File: src/rtl/div36x18.sv
// Iterative 36-by-18 restoring divider with per-operand signedness flags.
// One quotient bit per cycle; the result is held on o_valid until the consumer takes it.
module div36x18 (
  input  logic        i_clk,
  input  logic        i_rst,
  input  logic        i_valid,
  output logic        o_ready,
  input  logic [35:0] i_dividend,
  input  logic [17:0] i_divisor,
  input  logic        i_dividend_ns,
  input  logic        i_divisor_ns,
  output logic        o_valid,
  input  logic        i_ready,
  output logic [35:0] o_quotient,
  output logic [17:0] o_remainder,
  output logic        o_dbz,
  output logic        o_ovf,
  output logic [1:0]  o_dbg_state
);

  // Handshakes: an operand transfer happens on a rising edge with i_valid && o_ready;
  // a result transfer happens on a rising edge with o_valid && i_ready.
  typedef enum logic [1:0] {
    S_IDLE = 2'd0,
    S_CALC = 2'd1,
    S_FIX  = 2'd2,
    S_DONE = 2'd3
  } state_t;

  state_t      r_state;
  state_t      w_next;
  logic [35:0] r_mag_q;
  logic [17:0] r_mag_d;
  logic [18:0] r_rem;
  logic [5:0]  r_cnt;
  logic        r_neg_q;
  logic        r_neg_r;
  logic        r_signed;
  logic [17:0] r_dvd_lo;
  logic        r_valid;
  logic [35:0] r_quotient;
  logic [17:0] r_remainder;
  logic        r_dbz;
  logic        r_ovf;

  logic        w_dvd_neg;
  logic        w_dvs_neg;
  logic [19:0] w_shift;
  logic [18:0] w_diff;
  logic        w_ge;
  logic [35:0] w_q_fix;
  logic [17:0] w_r_fix;
  logic        w_ovf_fix;

  assign w_dvd_neg = i_dividend_ns & i_dividend[35];
  assign w_dvs_neg = i_divisor_ns & i_divisor[17];

  // The dividend register doubles as the quotient register: dividend bits leave at the top
  // while quotient bits enter at the bottom.
  assign w_shift = {r_rem, r_mag_q[35]};
  assign w_ge    = (w_shift >= {2'b00, r_mag_d});
  assign w_diff  = w_shift[18:0] - {1'b0, r_mag_d};

  assign w_q_fix   = r_neg_q ? (36'd0 - r_mag_q) : r_mag_q;
  assign w_r_fix   = r_neg_r ? (18'd0 - r_rem[17:0]) : r_rem[17:0];
  assign w_ovf_fix = r_signed & (r_neg_q ? (r_mag_q > 36'h8_0000_0000) : r_mag_q[35]);

  always_comb begin
    w_next = r_state;
    case (r_state)
      S_IDLE: if (i_valid) w_next = S_CALC;
      S_CALC: if (r_cnt == 6'd35) w_next = S_FIX;
      S_FIX:  w_next = S_DONE;
      S_DONE: if (r_valid && i_ready) w_next = S_IDLE;
      default: w_next = S_IDLE;
    endcase
  end

  always_ff @(posedge i_clk) begin
    if (i_rst) begin
      r_state     <= S_IDLE;
      r_mag_q     <= '0;
      r_mag_d     <= '0;
      r_rem       <= '0;
      r_cnt       <= '0;
      r_neg_q     <= 1'b0;
      r_neg_r     <= 1'b0;
      r_signed    <= 1'b0;
      r_dvd_lo    <= '0;
      r_valid     <= 1'b0;
      r_quotient  <= '0;
      r_remainder <= '0;
      r_dbz       <= 1'b0;
      r_ovf       <= 1'b0;
    end else begin
      r_state <= w_next;
      case (r_state)
        S_IDLE: begin
          r_valid <= 1'b0;
          if (i_valid) begin
            r_mag_q  <= w_dvd_neg ? (36'd0 - i_dividend) : i_dividend;
            r_mag_d  <= w_dvs_neg ? (18'd0 - i_divisor) : i_divisor;
            r_neg_q  <= w_dvd_neg ^ w_dvs_neg;
            r_neg_r  <= w_dvd_neg;
            r_signed <= i_dividend_ns | i_divisor_ns;
            r_dvd_lo <= i_dividend[17:0];
            r_rem    <= '0;
            r_cnt    <= '0;
          end
        end
        S_CALC: begin
          r_mag_q <= {r_mag_q[34:0], w_ge};
          r_rem   <= w_ge ? w_diff : w_shift[18:0];
          r_cnt   <= r_cnt + 6'd1;
        end
        S_FIX: begin
          if (r_mag_d == 18'd0) begin
            r_quotient  <= 36'hF_FFFF_FFFF;
            r_remainder <= r_dvd_lo;
            r_dbz       <= 1'b1;
            r_ovf       <= 1'b0;
          end else begin
            r_quotient  <= w_q_fix;
            r_remainder <= w_r_fix;
            r_dbz       <= 1'b0;
            r_ovf       <= w_ovf_fix;
          end
        end
        S_DONE: begin
          // First DONE cycle publishes the result; it is withdrawn on the transfer edge.
          r_valid <= !(r_valid && i_ready);
        end
        default: r_valid <= 1'b0;
      endcase
    end
  end

  assign o_ready     = (r_state == S_IDLE);
  assign o_valid     = r_valid;
  assign o_quotient  = r_quotient;
  assign o_remainder = r_remainder;
  assign o_dbz       = r_dbz;
  assign o_ovf       = r_ovf;
  assign o_dbg_state = r_state;

endmodule

File: config.mk
export PLATFORM = ihp-sg13g2
export DESIGN_NAME = div36x18
export DESIGN_NICKNAME = d
export VERILOG_FILES = /design/src/rtl/div36x18.sv
export SDC_FILE = /design/constraint.sdc
export NUM_CORES = 1
export LEC_CHECK = 0
export ABC_CLOCK_PERIOD_IN_PS = 2350
export BUFFER_PORTS_ARGS = -buffer_cell sg13g2_buf_2
export CAP_MARGIN = 15
export CORE_AREA = 18 18 187 207
export DETAILED_ROUTE_END_ITERATION = 6
export DIE_AREA = 0 0 205 225
export PLACE_DENSITY_LB_ADDON = 0.25
export SETUP_SLACK_MARGIN = 0.05
export SLEW_MARGIN = 5
export SYNTH_ARGS = -nofsm -noshare
export SYNTH_HDL_FRONTEND = slang
export SYNTH_SLANG_ARGS = --single-unit
File: constraint.sdc
create_clock -name i_clk -period 2.35 [get_ports i_clk]
set_input_delay 0.3525 -clock i_clk [delete_from_list [all_inputs] [get_ports i_clk]]
set_output_delay 0.3525 -clock i_clk [all_outputs]
set_load 0.01 [all_outputs]
## Word level (Yosys, flattened, before mapping)

Index checks and enable logic that the tools add are counted.

| storage, ports and cells | value |
|---|---|
| bits in registers | 159 |
| input port bits | 60 |
| logic and storage cells | 64 |

| operators by class | value |
|---|---|
| $add $sub $neg | 6 |
| $lt $le $gt $ge | 2 |
| eq/ne operators | 7 |
| mux-type cells | 21 |
| bitwise logic cells | 5 |
| reduce and logical (&&, ||, !) cells | 9 |

Operators with widths:

| operator | number |
|---|---|
| $mux W36 | 4 |
| $pmux W36 S2 | 1 |
| $sub A1 B36 Y36 const A | 2 |
| $mux W18 | 3 |
| $mux W19 | 2 |
| $pmux W19 S2 | 1 |
| $gt A36 B36 Y1 const B | 1 |
| $sub A1 B18 Y18 const A | 2 |
| $ge A20 B18 Y1 | 1 |
| $sub A19 B18 Y19 | 1 |
| $logic_not A18 Y1 | 1 |
| $pmux W6 S2 | 1 |
| $pmux W2 S4 | 1 |
| $add A6 B1 Y6 const B | 1 |
| $eq A6 B6 Y1 const B | 1 |
| $mux W2 | 3 |
| $mux W6 | 1 |
| $ne A2 B2 Y1 const B | 3 |
| $eq A2 B2 Y1 const B | 2 |
| $reduce_and A2 Y1 | 2 |
| $reduce_bool A2 Y1 | 2 |
| $and A1 B1 Y1 | 3 |
| $mux W1 | 3 |
| $reduce_and A3 Y1 | 1 |
| 7 further kinds | 7 |

## Longest topological paths before layout

Gate-level depths: netlist of the first run.

| depth | value |
|---|---|
| depth after elaboration | 4 |
| depth in mapped cells | 14 |
| mapped depth without buffers | 10 |

## Worst setup path before layout of the first run

No wires, ideal clock.

| timing path | value |
|---|---|
| path type | reg2reg |
| from | register r_mag_q[0] |
| to | register r_quotient[35], in the netlist o_quotient[35] |
| library setup time | 0.128 ns |
| data arrival time | 1.859 ns |
| data required time | 2.222 ns |
| slack | 0.363 ns |
| cell stages (with the launch flop) | 14 |
| buffers on the path | 4 |
| period minus slack after synthesis | 1.987 ns |
| cell sequence | dfrbpq_1 buf_8 or4_1 buf_4 nor4_2 nand3_1 or4_1 buf_4 or4_1 buf_4 or4_1 o21ai_1 xnor2_1 a21oi_1 |

| between the ends | value |
|---|---|
| longest elaborated chain between the ends | 3 |

Ends and longest elaborated chain:

| item | line | source |
|---|---|---|
| start: declaration | 32 | `logic [35:0] r_mag_q;` |
| start signal: assignment | 101 | `r_mag_q <= w_dvd_neg ? (36'd0 - i_dividend) : i_dividend;` |
| start signal: assignment | 112 | `r_mag_q <= {r_mag_q[34:0], w_ge};` |
| $sub A1 B36 Y36 | 64 | `assign w_q_fix = r_neg_q ? (36'd0 - r_mag_q) : r_mag_q;` |
| $mux W36 | 64 |  |
| $mux W36 | 117 | `if (r_mag_d == 18'd0) begin` |
| end signal: assignment | 123 | `r_quotient <= w_q_fix;` |
| end: declaration | 41 | `logic [35:0] r_quotient;` |

No other way between the ends.
A chain may end at the register's enable or synchronous reset.

## Final worst setup path of the first run

| timing path | value |
|---|---|
| from | register r_mag_d[1] |
| to | register r_rem[15] |

| between the ends | value |
|---|---|
| longest elaborated chain between the ends | 3 |
| elaborated cells on any way between the ends | 4 |
| classes of those cells | add/sub (1); order compare (1); mux (2) |

Ends and longest elaborated chain:

| item | line | source |
|---|---|---|
| start: declaration | 33 | `logic [17:0] r_mag_d;` |
| start signal: assignment | 102 | `r_mag_d <= w_dvs_neg ? (18'd0 - i_divisor) : i_divisor;` |
| $sub A19 B18 Y19 or $ge A20 B18 Y1 (tied branches) | 62, 61 |  |
| $mux W19 (*) | 113 | `r_rem <= w_ge ? w_diff : w_shift[18:0];` |
| $pmux W19 S2 (*) | 97 | `case (r_state)` |
| end signal: assignment | 113 |  |
| end: declaration | 34 | `logic [18:0] r_rem;` |

Mark *: on every way between the ends. The rest lies on a longest branch, timed or not.

==> flow_results.org, run 1 <==
** Run status
- The flow ran to the end, but the final reports show violations.
- Violations in the final reports :: max-fanout violations

** Place
- Detailed placement finished with a half-perimeter wire length of 30760 microns.
- During placement, the flow inserted port buffers numbering 119.
- Final RePlAce weighted congestion :: 0.5234
- Pre-CTS setup slack :: 0.06679 ns

** Synthesis
- The share of synthesized area in the top cell type comes to 0.4203.
- Measured against the total synthesized area, the mux share comes to 0.005875.
- Synth cell types :: 33
- Ranked by total cell area, the synthesized netlist is headed by sg13g2_dfrbpq_1 42%, sg13g2_o21ai_1 7.2%, sg13g2_a21oi_1 6.3%.
- Seq cells post-synth :: 159
- Warnings from Yosys :: 1
- Counting every instance in the synthesized netlist gives 1302.
- After synthesis, the largest family of logic cells by area is simple AND/OR/NAND/NOR gates.
- Cell taking the most area after synthesis :: sg13g2_dfrbpq_1
- Of the total synthesized cell area, the portion taken by XOR and XNOR cells is 0.09948.
- Complex-gate fraction of the synthesized area :: 0.1733
- Sequential area share after synthesis :: 0.4203
- Mean instance size in the synthesized netlist :: 14.23 sq um
- In the synthesized netlist the dominant register cell turns out to be sg13g2_dfrbpq_1.
- Cell area after technology mapping :: 18530 sq um
- Fraction of the mapped netlist area in simple logic gates :: 0.2350

** Drt
- Before antenna repair, the detailed router went through 5 iterations.
- Number of DRC markers in iteration 0 :: 639
- In the routed layout, each cell is associated on average with a via count of 6.026.
- The count of nets left with antenna violations once routing finished came out at 0.
- DRC violations left :: 0
- DR WL/cell :: 24.16 microns
- Number of vias after detailed routing :: 9853
- Sum of routed wire length over all layers :: 39500 microns

** Timing
- The worst path in the final design needs a cycle of 2.193 ns, including I/O delays and setup.
- The number of hold violations in the final report was 0.
- Worst Max-Slew Pin Slew :: 0.4540 ns
- In the finished design, the share of the clock period the worst path needs comes to 0.9331.
- Worst setup skew after layout :: 0.005793 ns
- Number of max-fanout violations in the final report :: 1
- The worst pin sits at a relative slew slack of 0.8189.
- The number of max-slew violations in the final report was 0.
- On the final layout, the worst hold slack is 0.1785 ns.
- Setup slack closes at 0.1573 ns.
- # setup viols final :: 0
- Highest clock rate :: 456.1 MHz

** Floorplanning
- For this floorplan the total number of well-tap instances is 0.
- Height of the die :: 225 microns
- Cell Rows :: 49
- The die is 205 microns wide.
- For this configuration, the core starts out at a cell density of 0.5939.
- Number of top-level pins :: 120
- The core region is 31210 sq um.
- The floorplan step defined a die boundary enclosing 46130 sq um.

** Cells and area
- Final-layout fill cell count :: 1530
- The final layout contains 1696 nets.
- Footprint of the multi-input gates :: 9518 sq um
- Fraction of final layout cells with drive strength greater than 1 :: 0.1119
- Antenna fix cells :: 0
- Synthesis-to-finish area growth :: 20.20%
- In the final layout, flip-flops and latches occupy 7789 sq um.
- End-of-flow core utilization :: 0.7138

** GRT
- Maximum number of pins on one net before global-route repair :: 17
- Summed over all layers, the global routing overflow is 0.
- Number of global-route vias before repair :: 9565
- Number of antenna violations at the first check in global routing :: 0
- For this run, the total global-route usage over all layers was measured as 0.1135.
- The first global-routing pass estimated 62090 microns of wire.

** Min path
- Source of the worst hold timing path :: i_dividend[8]
- WHS Endpoint :: r_dvd_lo[8]
- The worst hold path belongs to the class in2reg.
- Worst Hold Path Cells :: 3

** Critical path
- The endpoint identified for the worst register-to-register timing path is r_rem[15].
- In this run the register-to-register setup slack is 0.16 ns.
- Data required time of the worst path :: 2.60 ns
- STA classifies the critical path endpoint as a flop.
- Beginning of the worst register-to-register path :: r_mag_d[1]
- Number of cell instances on the worst register-to-register path :: 13
- Crit Path Category :: reg2reg
- In this run the worst path has a maximum fanout of 7.
- STA classifies the critical path startpoint as a flop.
- CP Data Arrival Time :: 2.44 ns

** Pwr
- Leakage power summed over all cells :: 678.3 nW
- Peak supply drop :: 0.009330 V
- Internal power comes to 0.006142 W.
- In this run the power spent charging and discharging nets is 0.001494 W.
- Of the total power, the share spent switching nets is 0.1957.
- In this run the power density over the cells is 342.8 nW/um^2.
- The share of total power dissipated in the clock network is 0.387.
- Combinational Power Share :: 0.101
- Of the total power, registers draw 0.512.

** CTS
- Hold buffers post-CTS :: 0
- Post-CTS setup repair buffer count :: 0
- In this run the clock root is driven by a sg13g2_buf_8.
- Clock-pin slew on the worst setup and hold paths :: 0.03 ns
- Maximum buffer depth of the clock tree :: 3
- After clock tree synthesis, the repair step resized 0 gates.
- Worst skew pair latency :: 0.37 ns
- The clock drives 159 sinks.
- Number of H-tree levels :: 5
- TritonCTS built the clock tree.
- In this run, CTS created clock tree buffers numbering 49.

** Run
- Number of max-cap violations :: 0
==> per-layer routing <==
layer	vias up	routed length, microns	global-route usage
Metal4	8	2218	0.004875
Metal5	-	34	0
Metal1	5043	-	-
Metal3	334	15840	0.1606
Metal2	4468	21400	0.3051
==> power by group through the flow <==
stage                     clock network [W]  registers (W)  logic [W]
final                               0.00295        0.00391   0.000773
after global placement                    0        0.00393   0.000728
after floorplan                           0        0.00388   0.000588
after global routing                0.00309        0.00392   0.000859
after detailed placement                  0        0.00394   0.000742
after CTS                           0.00297        0.00391   0.000752
==> layout make-up <==
class / count / share of cell area
clock buffers: 49 / 0.06752
clock inverters: 1 / 0.0002444
inverters: 46 / 0.01124
multi-input cells: 972 / 0.4273
flip-flops and latches: 159 / 0.3497
tie cells: 159 / 0.05180
repair buffers: 249 / 0.09220
==> critical path, cell delays in order (launching register included) <==
cell,delay (ns)
sg13g2_dfrbpq_1,0.21
sg13g2_nand2b_1,0.12
sg13g2_a221oi_1,0.26
sg13g2_o21ai_1,0.15
sg13g2_buf_1,0.16
sg13g2_a21o_1,0.13
sg13g2_nand4_1,0.05
sg13g2_buf_1,0.15
sg13g2_a221oi_1,0.12
sg13g2_nor4_1,0.19
sg13g2_buf_1,0.15
sg13g2_mux2_1,0.18
sg13g2_a221oi_1,0.09
sg13g2_nand3_1,0.10
==> cells in the mapped netlist (all sizes together), types with 25 or more instances <==
cell    instances
dfrbpq        159
nand2b         25
inv            46
nor2          118
xor2           55
xnor2          72
o21ai         148
nor3           55
nor2b          28
nand2         152
buf           124
nand3          35
a21oi         129
==> registers in the layout, indices dropped and copies added, names as in the netlist <==
name / flops
o_dbz: 1
o_quotient: 36
r_neg_r: 1
r_cnt: 6
o_dbg_state: 2
o_remainder: 18
r_neg_q: 1
r_rem: 19
r_mag_q: 36
r_mag_d: 18
r_dvd_lo: 18
o_ovf: 1
r_signed: 1
o_valid: 1
==> cells by family (layout without fill, tap and decap cells) <==
| logic type | after synthesis | count (layout) |
|---|---|---|
| other cells | 1 | 159 |
| compound gates | 332 | 332 |
| flops | 159 | 159 |
| buf+inv | 170 | 345 |
| xor+xnor | 127 | 127 |
| simple gates | 507 | 507 |
| mux | 6 | 6 |
==> how the worst max path moves through the flow <==
| stage | start | endpoint | slack [ns] | cells past startpoint |
|---|---|---|---|---|
| 2_1_floorplan | r_mag_q[0] | o_quotient[35] | 0.36 | 13 |
| 3_3_place_gp | i_dividend[0] | r_mag_q[33] | 0.08 | 11 |
| 3_5_place_dp | i_dividend[0] | r_mag_q[33] | 0.07 | 11 |
| 4_1_cts | r_mag_d[0] | r_rem[13] | 0.17 | 12 |
| 5_1_grt | r_mag_d[1] | r_rem[15] | -0.01 | 13 |
| 6_report | r_mag_d[1] | r_rem[15] | 0.16 | 13 |
==> cells in the final DEF (no fill, tap or decap) <==
| cell type | count |
|---|---|
| sg13g2_buf_1 | 121 |
| sg13g2_xnor2_1 | 72 |
| sg13g2_and4_1 | 4 |
| sg13g2_nor3_1 | 53 |
| sg13g2_inv_1 | 47 |
| sg13g2_and2_1 | 13 |
| sg13g2_nand3_1 | 35 |
| sg13g2_buf_2 | 127 |
| sg13g2_buf_8 | 34 |
| sg13g2_nor4_2 | 3 |
| sg13g2_nand2_1 | 151 |
| sg13g2_or4_1 | 11 |
| sg13g2_a22oi_1 | 24 |
| sg13g2_o21ai_1 | 148 |
| sg13g2_a21oi_1 | 129 |
| sg13g2_nor3_2 | 2 |
| sg13g2_nand2_2 | 1 |
| sg13g2_nor4_1 | 18 |
| sg13g2_a21o_1 | 7 |
| sg13g2_nand4_1 | 11 |
| sg13g2_nor2b_1 | 28 |
| sg13g2_nor2_1 | 118 |
| sg13g2_xor2_1 | 55 |
| sg13g2_or3_1 | 7 |
| sg13g2_buf_16 | 16 |
| sg13g2_and3_1 | 3 |
| sg13g2_mux2_1 | 6 |
| sg13g2_nand3b_1 | 5 |
| sg13g2_tiehi | 159 |
| sg13g2_or2_1 | 19 |
| sg13g2_nand2b_1 | 25 |
| sg13g2_dfrbpq_1 | 159 |
| sg13g2_a221oi_1 | 24 |
==> stage by stage <==
| stage | instance area (sq um) | cells | setup TNS (ns) | total power [W] |
|---|---|---|---|---|
| detailed placement | 20710 | 1580 | 0 | 0.004680 |
| floorplan | 19680 | 1460 | 0 | 0.004473 |
| CTS | 22220 | 1630 | 0 | 0.007632 |
| finish | 22280 | 1635 | 0 | 0.007636 |
| global placement | 20710 | 1580 | 0 | 0.004662 |
| global route | 22280 | 1635 | -0.01731 | 0.007870 |
Note: power is estimated with default switching activity, not from simulation.
==> run 2: changes to the inputs <==
--- a/config.mk
+++ b/config.mk
@@ -5,12 +5,13 @@
 export SDC_FILE = /design/constraint.sdc
 export NUM_CORES = 1
 export LEC_CHECK = 0
+export ABC_AREA = 1
 export ABC_CLOCK_PERIOD_IN_PS = 2350
 export BUFFER_PORTS_ARGS = -buffer_cell sg13g2_buf_2
 export CAP_MARGIN = 15
-export CORE_AREA = 18 18 187 207
+export CORE_AREA = 18 18 184 204
 export DETAILED_ROUTE_END_ITERATION = 6
-export DIE_AREA = 0 0 205 225
+export DIE_AREA = 0 0 202 222
 export PLACE_DENSITY_LB_ADDON = 0.25
 export SETUP_SLACK_MARGIN = 0.05
 export SLEW_MARGIN = 5
==> constraint.sdc (replaced) <==
create_clock -name i_clk -period 2.35 [get_ports i_clk]
set_input_delay 0.1175 -clock i_clk [delete_from_list [all_inputs] [get_ports i_clk]]
set_output_delay 0.1175 -clock i_clk [all_outputs]
set_load 0.01 [all_outputs]
==> run 2 against run 1 <==
  * The flow finishes with violations (max-fanout violations, negative setup slack)
  * Count of clock-buffer cells in the layout unchanged
  * Hold slack worse by 0.16 ns
  * Critical path depth up 9
  * Register-to-register slack worse by 0.24 ns
  * First-iteration DRC count up 61%
  * Cell count up 15%
  * Largest power group unchanged
==> flow_results.org, run 2 <==
** CTS
- TritonCTS built the clock tree.
- The number of clock sinks seen by CTS is 159 (unchanged).
- Worst skew pair latency :: 0.39 ns (+0.02 ns)
- The largest buffer count on any clock path came to 3 (unchanged).
- Number of H-tree levels :: 5 (unchanged)
- The clock buffer count from CTS came to 49 (unchanged).
- The clock-pin slew on the worst setup and hold paths came to 0.03 ns (about the same).
- CTS placed an instance of sg13g2_buf_8 at the clock tree root.

** Run status
- The flow ran to the end, but the final reports show violations.
- Violations in the final reports :: max-fanout violations, negative setup slack

** Critical path
- The critical path is of the reg2reg type.
- Delay of the slowest cell on the worst path :: 0.20 ns (-0.06 ns)
- The slowest stage of the critical path belongs to the cell sg13g2_dfrbpq_2.
- Among the stages of the critical path, the cell type that occurs most often is sg13g2_nor2_2.
- The worst setup path is captured at a flop.
- Launch point of the critical path :: r_mag_q[3]
- CP Data Arrival Time :: 2.68 ns (+0.24 ns)
- CP Buf/Inv Count :: 3 (unchanged)
- The maximum fanout along the worst path is 3 (-4).
- Beginning of the worst register-to-register path :: r_mag_q[3]
- The required time at the worst-slack endpoint was 2.60 ns (about the same).
- The worst setup path is launched from a flop.
- Worst path top cell family by delay :: simple AND/OR/NAND/NOR gates
- The signal on the critical path passes through inv_4 > nand4_1 > nor2_2 > nand2_2 > nor2_2 > nand3_1 > nor2_2 > nand2_2 > nor2_2 > nand3_1 > nand2b_2 > nor3_2 > nand4_1 > nor3_2 > nand3_1 > nor3_2 > buf_1 > nor2_2 > buf_1 > nor3_2 > nor2_1 > a21oi_1.

** Cells and area
- The post-route core utilization is 0.7970 (+0.08316).
- Most common library cell in the layout ignoring fill and taps :: sg13g2_buf_1
- Seq. cell area :: 7796 sq um (about the same)
- Fraction of final layout cells with drive strength greater than 1 :: 0.1567 (+0.04479)
- Final-layout fill cell count :: 1229 (-20%)
- Antenna fix cells :: 0 (unchanged)
- Synthesis-to-finish area growth :: 33.75%
- In the layout the commonest cells are 245 x sg13g2_buf_1, 205 x sg13g2_nand2_1, 169 x sg13g2_o21ai_1, 159 x sg13g2_tiehi, 155 x sg13g2_dfrbpq_1.
- Footprint of the multi-input gates :: 8994 sq um (-5.5%)
- The number of nets at the end of the flow came to 1937 (+14%).

** Drt
- The number of DRC markers in iteration 0 came to 1029 (+61%).
- The per-cell via count in the routed design was 6.061 (+0.57%).
- DRC violations left :: 0 (unchanged)
- The number of nets with antenna violations after detailed routing came to 0 (unchanged).
- The per-cell routed wire length was 25.35 microns (+4.9%).
- Sum of routed wire length over all layers :: 47560 microns (+20%)
- DRT Pass-1 Iters :: 5 (unchanged)
- The total via count in the routed design is 11370 (+15%).

** Synthesis
- Most common library cells after synthesis :: 225 x sg13g2_nand2_1, 175 x sg13g2_a21oi_1, 169 x sg13g2_o21ai_1, 159 x sg13g2_dfrbpq_1
- Cells after Synth :: 1334 (+2.5%)
- The sequential fraction of the synthesis area is 0.4351 (+0.01475).
- Dominant register cell in the synthesized netlist :: sg13g2_dfrbpq_1
- sg13g2_nand2_1 is the most common cell in the netlist.
- Ranked by total cell area, the synthesized netlist is headed by sg13g2_dfrbpq_1 44%, sg13g2_nand2_1 9.1%, sg13g2_a21oi_1 8.9%.
- Fraction of synthesized cell area taken by the top area cell type :: 0.4351 (+0.01475)
- Cell taking the most area after synthesis :: sg13g2_dfrbpq_1
- The average size of a mapped cell came to 13.42 sq um (-5.7%).
- The number of synthesis warnings is 1 (unchanged).
- Synth cell types :: 34 (+3.0%)
- The summed instance area of the synthesized netlist came to 17900 sq um (-3.4%).
- The flip-flop and latch count after synthesis is 159 (unchanged).

** Timing
- The worst hold-check slack is 0.01586 ns (-0.1627 ns).
- Final period utilization :: 1.035 (+0.1018)
- The worst-case headroom to the max-slew limit was 0.8361 (+0.01712).
- The smallest setup slack after layout is -0.08184 ns (-0.2391 ns).
- The minimum period implied by the final worst setup slack came to 2.432 ns (+0.2391 ns).
- The number of hold violations in the final report was 0 (unchanged).
- The summed negative setup slack over all endpoints is -0.5972 ns (-0.5972 ns).
- The max-fanout violation count came to 1 (unchanged).
- Count of final max-slew check failures :: 0 (unchanged)
- The count of endpoints failing setup in the final report was 14 (+14).
- Highest clock rate :: 411.2 MHz (-9.8%)
- The largest clock skew in the final design came to 0.02964 ns (+0.02385 ns).
- Setup repair after global routing could not meet its margin everywhere.
- Worst Max-Slew Pin Slew :: 0.4111 ns (-0.04292 ns)

** Floorplanning
- Number of tap instances :: 0 (unchanged)
- Cell Rows :: 48 (-2.0%)
- Initial Utilization :: 0.5959 (+0.002022)
- DIE AREA :: 44840 sq um (-2.8%)
- The vertical die dimension came to 222 microns (-1.3%).
- The horizontal die dimension was 202 microns (-1.5%).
- The placeable core area is 30050 sq um (-3.7%).
- The number of top-level pins is 120 (unchanged).

** Pwr
- Sum of internal, switching and leakage power :: 0.01082 W (+42%)
- The maximum vdd drop is 0.01548 V (+66%).
- The power density relative to cell area was 451.7 nW/um^2 (+32%).
- Leakage power summed over all cells :: 555.0 nW (-18%)

** Place
- The global placement routability congestion was 0.5210 (-0.46%).
- IO Port Bufs :: 119 (unchanged)
- Final HPWL DP :: 31950 microns (+3.9%)

** GRT
- Total track usage :: 0.1225 (+0.008960)
- The initial antenna violation count was 0 (unchanged).
- Number of global-route vias before repair :: 9793 (+2.4%)
- Wire length of the first global-routing pass :: 64410 microns (+3.7%)
- The maximum number of pins on one net before global-route repair is 17 (unchanged).
- Total congestion overflow :: 0 (unchanged)

** Min path
- Source of the worst hold timing path :: i_divisor[11]
- The tightest min-delay check is of the in2reg type.

** Run
- The max-capacitance violation count came to 0 (unchanged).
[run 2: cell count changes after synthesis, moves of 21 or more]
cell	change
sg13g2_buf_1	-40
sg13g2_nor3_1	-38
sg13g2_inv_1	+79
sg13g2_nand2_1	+74
sg13g2_xor2_1	-41
sg13g2_o21ai_1	+21
sg13g2_a21oi_1	+46
[run 2: tightest hold or removal path: stages]
cell            delay (ns)
sg13g2_buf_2          0.06
sg13g2_xor2_1         0.08
sg13g2_a22oi_1        0.05
[run 2: timing repair]
item                                    4_1_cts  5_1_grt
pin swaps                                     4       36
setup buffers                                12       90
endpoints found under the hold margin        32        2
gates resized for setup                      13       76
endpoints found under the setup margin       27       55
hold buffers                                 31        2
[run 2: logic make-up after synthesis]
family,Yosys count,synth area share
XOR/XNOR,68,0.05513
AND/OR/NAND/NOR,496,0.2233
AO/OA/AOI/OAI,395,0.2083
flip-flops,159,0.4351
other,1,0.0004054
buffers and inverters,215,0.07783
[run 2: final timing paths]
check / end / slack [ns] / cells past startpoint
max: o_quotient[31] / -0.08 / 22
min: r_mag_d[11] / 0.02 / 3
max reg2reg: o_quotient[31] / -0.08 / 22
min reg2reg: r_cnt[1] / 0.29 / 2
[run 2: cell type report]
cell class / instances / share of cell area
multi-input combinational: 959 / 0.3756
sequential: 159 / 0.3256
timing repair buffer: 415 / 0.1545
clock buffer: 49 / 0.06281
tie: 159 / 0.04819
inverter: 134 / 0.03311
clock inverter: 1 / 0.0002273
[run 2: where the power goes]
| part | internal (W) | switching, W |
|---|---|---|
| Clock | 0.00202 | 0.000941 |
| Combinational | 0.00153 | 0.00191 |
| Sequential | 0.00417 | 0.000245 |
| Total | 0.00772 | 0.00310 |
[run 2: per-layer routing]
metal   global-route usage  wire length [microns]  vias to the layer above
Metal1                   -                      -                     5475
Metal2              0.3385                  23730                     5094
Metal3              0.1681                  17660                      784
Metal4            0.007091                   6089                       17
Metal5                   0                     85                        -
[run 2: per-stage QoR]
step	worst slack, ns	instance area [sq um]	cells
final	-0.08184	23950	1876
after global routing	-0.3722	23950	1876
after floorplan	0.1199	19050	1492
after detailed placement	-0.1258	20720	1694
after CTS	-0.03255	22870	1787
after global placement	0.009957	20720	1694
==> run 3: changes to the inputs <==
--- a/config.mk
+++ b/config.mk
@@ -9,9 +9,11 @@
 export ABC_CLOCK_PERIOD_IN_PS = 2350
 export BUFFER_PORTS_ARGS = -buffer_cell sg13g2_buf_2
 export CAP_MARGIN = 15
-export CORE_AREA = 18 18 184 204
+export CELL_PAD_IN_SITES_DETAIL_PLACEMENT = 1
+export CELL_PAD_IN_SITES_GLOBAL_PLACEMENT = 2
+export CORE_AREA = 18 18 229 253
 export DETAILED_ROUTE_END_ITERATION = 6
-export DIE_AREA = 0 0 202 222
+export DIE_AREA = 0 0 247 271
 export PLACE_DENSITY_LB_ADDON = 0.25
 export SETUP_SLACK_MARGIN = 0.05
 export SLEW_MARGIN = 5
==> run 3 against run 2 <==
  * The run still ends with max-fanout violations, negative setup slack unresolved
  * Routed wire length grew 3.7%
  * Sequential cell count is the same
  * Sequential power is essentially flat
  * Combinational power decreased by 5%
  * Critical path type unchanged
  * Largest cell class unchanged
==> flow_results.org, run 3 (synthesized netlist as in run 2, its figures left out) <==
** Critical path
- In this run the critical register-to-register path is launched from r_mag_q[2].
- Launch point of the critical path :: r_mag_q[2]
- R2R Setup Slk :: -0.26 ns (-0.18 ns)
- Category of the worst setup path launch point :: flop
- In this run the critical register-to-register path is captured at o_quotient[34].
- The worst path arrival time is 2.86 ns (+0.18 ns).
- The maximum fanout along the worst path is 4 (+1).
- Number of cell instances on the worst register-to-register path :: 24 (+9.1%)
- Data required time of the worst path :: 2.60 ns (about the same)
- Crit Path Category :: reg2reg
- Kind of end point of the critical path :: flop

** CTS
- The largest buffer count on any clock path came to 3 (unchanged).
- The maximum level of the CTS H-tree was 5 (unchanged).
- Clock tree from TritonCTS :: done
- Clock tree synthesis selected as its root buffer the cell sg13g2_buf_8.
- Number of sinks handled by clock tree synthesis :: 159 (unchanged)
- Worst skew pair latency :: 0.37 ns (-0.02 ns)
- Clock-pin slew on the worst setup and hold paths :: 0.03 ns (about the same)
- The clock buffer count from CTS is 49 (unchanged).

** GRT
- Wire length of the first global-routing pass :: 76890 microns (+19%)
- The maximum number of pins on one net before global-route repair came to 17 (unchanged).
- The combined global-route utilization of all metal layers came to 0.09901 (-0.02350).
- Number of global-route vias before repair :: 10938 (+12%)
- Number of antenna violations at the first check in global routing :: 0 (unchanged)
- The global route total overflow was 0 (unchanged).

** Floorplanning
- Initial Utilization :: 0.3685 (-0.2274)
- Number of tap instances :: 0 (unchanged)
- Core Area :: 48590 sq um (+62%)
- The horizontal die dimension is 247 microns (+22%).
- Height of the die :: 271 microns (+22%)
- The standard-cell row count was 61 (+27%).
- Number of top-level pins :: 120 (unchanged)
- DIE AREA :: 66940 sq um (+49%)

** Cells and area
- Fraction of final layout cells with drive strength greater than 1 :: 0.1587 (+0.001963)
- Antenna fix cells :: 0 (unchanged)
- The library cell used most frequently in the layout, excluding fill and tap cells, is sg13g2_buf_1.
- Commonest non-fill, non-tap cells in the layout :: 235 x sg13g2_buf_1, 211 x sg13g2_nand2_1, 169 x sg13g2_o21ai_1, 159 x sg13g2_tiehi, 154 x sg13g2_a21oi_1
- The number of nets at the end of the flow came to 1939 (+0.10%).
- The post-route core utilization is 0.4926 (-0.3044).
- Synthesis-to-finish area growth :: 33.67% (about the same)

** Place
- The global placement routability congestion came to 0.4943 (-5.1%).
- The HPWL reported at the end of detailed placement is 37580 microns (+18%).
- The number of port buffers came to 119 (unchanged).

** Min path
- Hold/Removal Path Class :: in2reg
- The cell depth of the worst hold path is 3 (unchanged).
- Source of the worst hold timing path :: i_dividend[14]
- WHS Endpoint :: r_dvd_lo[14]

** Pwr
- The maximum vdd drop was 0.01062 V (-31%).
- Combinational Power Share :: 0.308 (-0.010)
- Clock network fraction of design power :: 0.279 (+0.005)
- Power density over cell area :: 445.4 nW/um^2 (-1.4%)
- The sequential share of power was 0.413 (+0.005).
- The switching portion of total power came to 0.2829 (-0.003311).
- Switch Pwr :: 0.003016 W (-2.6%)
- The leakage power is 1486 nW (+170%).
- The internal power contribution is 0.007643 W (-1.0%).

** Timing
- The smallest setup slack after layout came to -0.2593 ns (-0.1775 ns).
- The number of hold violations in the final report came to 0 (unchanged).
- Relative slew margins :: 0.8509 (+0.01486)
- Final period utilization :: 1.110 (+0.07552)
- The max-fanout violation count came to 1 (unchanged).
- Setup repair after global routing could not meet its margin everywhere.
- Highest clock rate :: 383.2 MHz (-6.8%)
- # setup viols final :: 10 (-4)
- The minimum period implied by the final worst setup slack came to 2.609 ns (+0.1775 ns).
- Worst-case hold slack :: 0.03252 ns (+0.01666 ns)
- Worst Max-Slew Pin Slew :: 0.3738 ns (-0.03726 ns)
- Worst setup skew after layout :: 0.006408 ns (-0.02324 ns)
- Count of final max-slew check failures :: 0 (unchanged)

** Drt
- The per-cell routed wire length is 26.27 microns (+3.6%).
- Remaining antenna violation count after routing :: 0 (unchanged)
- The final wirelength is 49330 microns (+3.7%).
- Detailed-route vias per instance :: 5.458 (-9.9%)
- Total Metal4 wirelength after detailed routing :: 1023 microns (-83%)
- Metal3 wirelength from detailed routing :: 19870 microns (+13%)
- The total via count in the routed design was 10251 (-9.8%).
- The Metal2 wire length came to 28420 microns (+20%).
- DRC violations left :: 0 (unchanged)
- DRT Pass-1 Iters :: 5 (unchanged)
- Number of DRC markers in iteration 0 :: 521 (-49%)

** Run status
- Violations in the final reports :: max-fanout violations, negative setup slack
- The run finished, with violations left.

** Run
- The max-capacitance violation count is 0 (unchanged).
## run 3: changes by cell type in the layout (fill, tap and decap cells not counted), moves of 3 or more
cell,previous run,this run
sg13g2_buf_1,245,235
sg13g2_a21oi_2,31,24
sg13g2_inv_2,7,10
sg13g2_a21oi_1,147,154
sg13g2_buf_2,128,137
sg13g2_nand2_1,205,211
sg13g2_inv_1,120,117
sg13g2_nand2_2,24,18
## run 3: how the worst max path moves through the flow
stage | slack, ns | end
floorplan | 0.12 | o_quotient[32]
global route | -0.43 | o_quotient[34]
detailed placement | -0.14 | r_mag_q[34]
global placement | -0.04 | r_mag_q[35]
finish | -0.26 | o_quotient[34]
CTS | -0.03 | o_quotient[34]
## run 3: worst max-delay path, stage by stage, from the launching register on
cell             delay, ns
sg13g2_dfrbpq_2       0.21
sg13g2_inv_8          0.03
sg13g2_nand4_1        0.10
sg13g2_buf_2          0.11
sg13g2_nor2_2         0.08
sg13g2_nand2_2        0.10
sg13g2_nor2_2         0.09
sg13g2_buf_1          0.08
sg13g2_nand3_1        0.12
sg13g2_nor2_2         0.09
sg13g2_nand2_2        0.08
sg13g2_nor2_2         0.07
sg13g2_nand3_1        0.11
sg13g2_nand2b_2       0.15
sg13g2_nor3_2         0.10
sg13g2_nand4_1        0.16
sg13g2_nor3_2         0.12
sg13g2_nand3_1        0.15
sg13g2_nor3_2         0.12
sg13g2_buf_8          0.11
sg13g2_nand3_1        0.09
sg13g2_nand3_1        0.07
sg13g2_nand2_2        0.06
sg13g2_nor2_2         0.07
sg13g2_nor2_2         0.03
## run 3: metal layers
metal,up-vias,part of all wire,GRT usage
Metal1,5481,-,-
Metal2,4628,0.58,0.2636
Metal3,139,0.40,0.1440
Metal4,3,0.021,0.002489
Metal5,-,0.00034,0
## run 3: what timing repair did
action / 4_1_cts / 5_1_grt
setup buffers: 107 / 31
hold buffers: 33 / 0
pin swaps: 11 / 30
endpoints found under the setup margin: 9 / 56
endpoints found under the hold margin: 32 / 0
resized for setup: 14 / 73
## run 3: stage by stage
step	instance area (sq um)	TNS, ns	setup slack, ns	instances	power [W]
final	23930	-1.998	-0.2593	1878	0.01066
after global routing	23930	-3.890	-0.4293	1878	0.01125
after CTS	23730	-0.04569	-0.02608	1895	0.01034
after detailed placement	20850	-1.147	-0.1388	1705	0.007047
after global placement	20850	-0.1430	-0.04045	1705	0.006997
after floorplan	19050	0	0.1199	1492	0.006026
## run 3: power groups by stage
stage | sequential [W] | clock (W) | combinational [W]
after CTS | 0.00440 | 0.00300 | 0.00294
after floorplan | 0.00434 | 0 | 0.00169
after global placement | 0.00442 | 0 | 0.00258
final | 0.00440 | 0.00297 | 0.00328
after global routing | 0.00444 | 0.00314 | 0.00367
after detailed placement | 0.00443 | 0 | 0.00262
## run 3: final cells by class
class / instances / area, sq um
fill: 3558 / 24650
multi-input combinational: 959 / 8930
sequential: 159 / 7800
timing repair buffer: 417 / 3741
clock buffer: 49 / 1504
tie: 159 / 1154
inverter: 134 / 798.3
clock inverter: 1 / 5.443
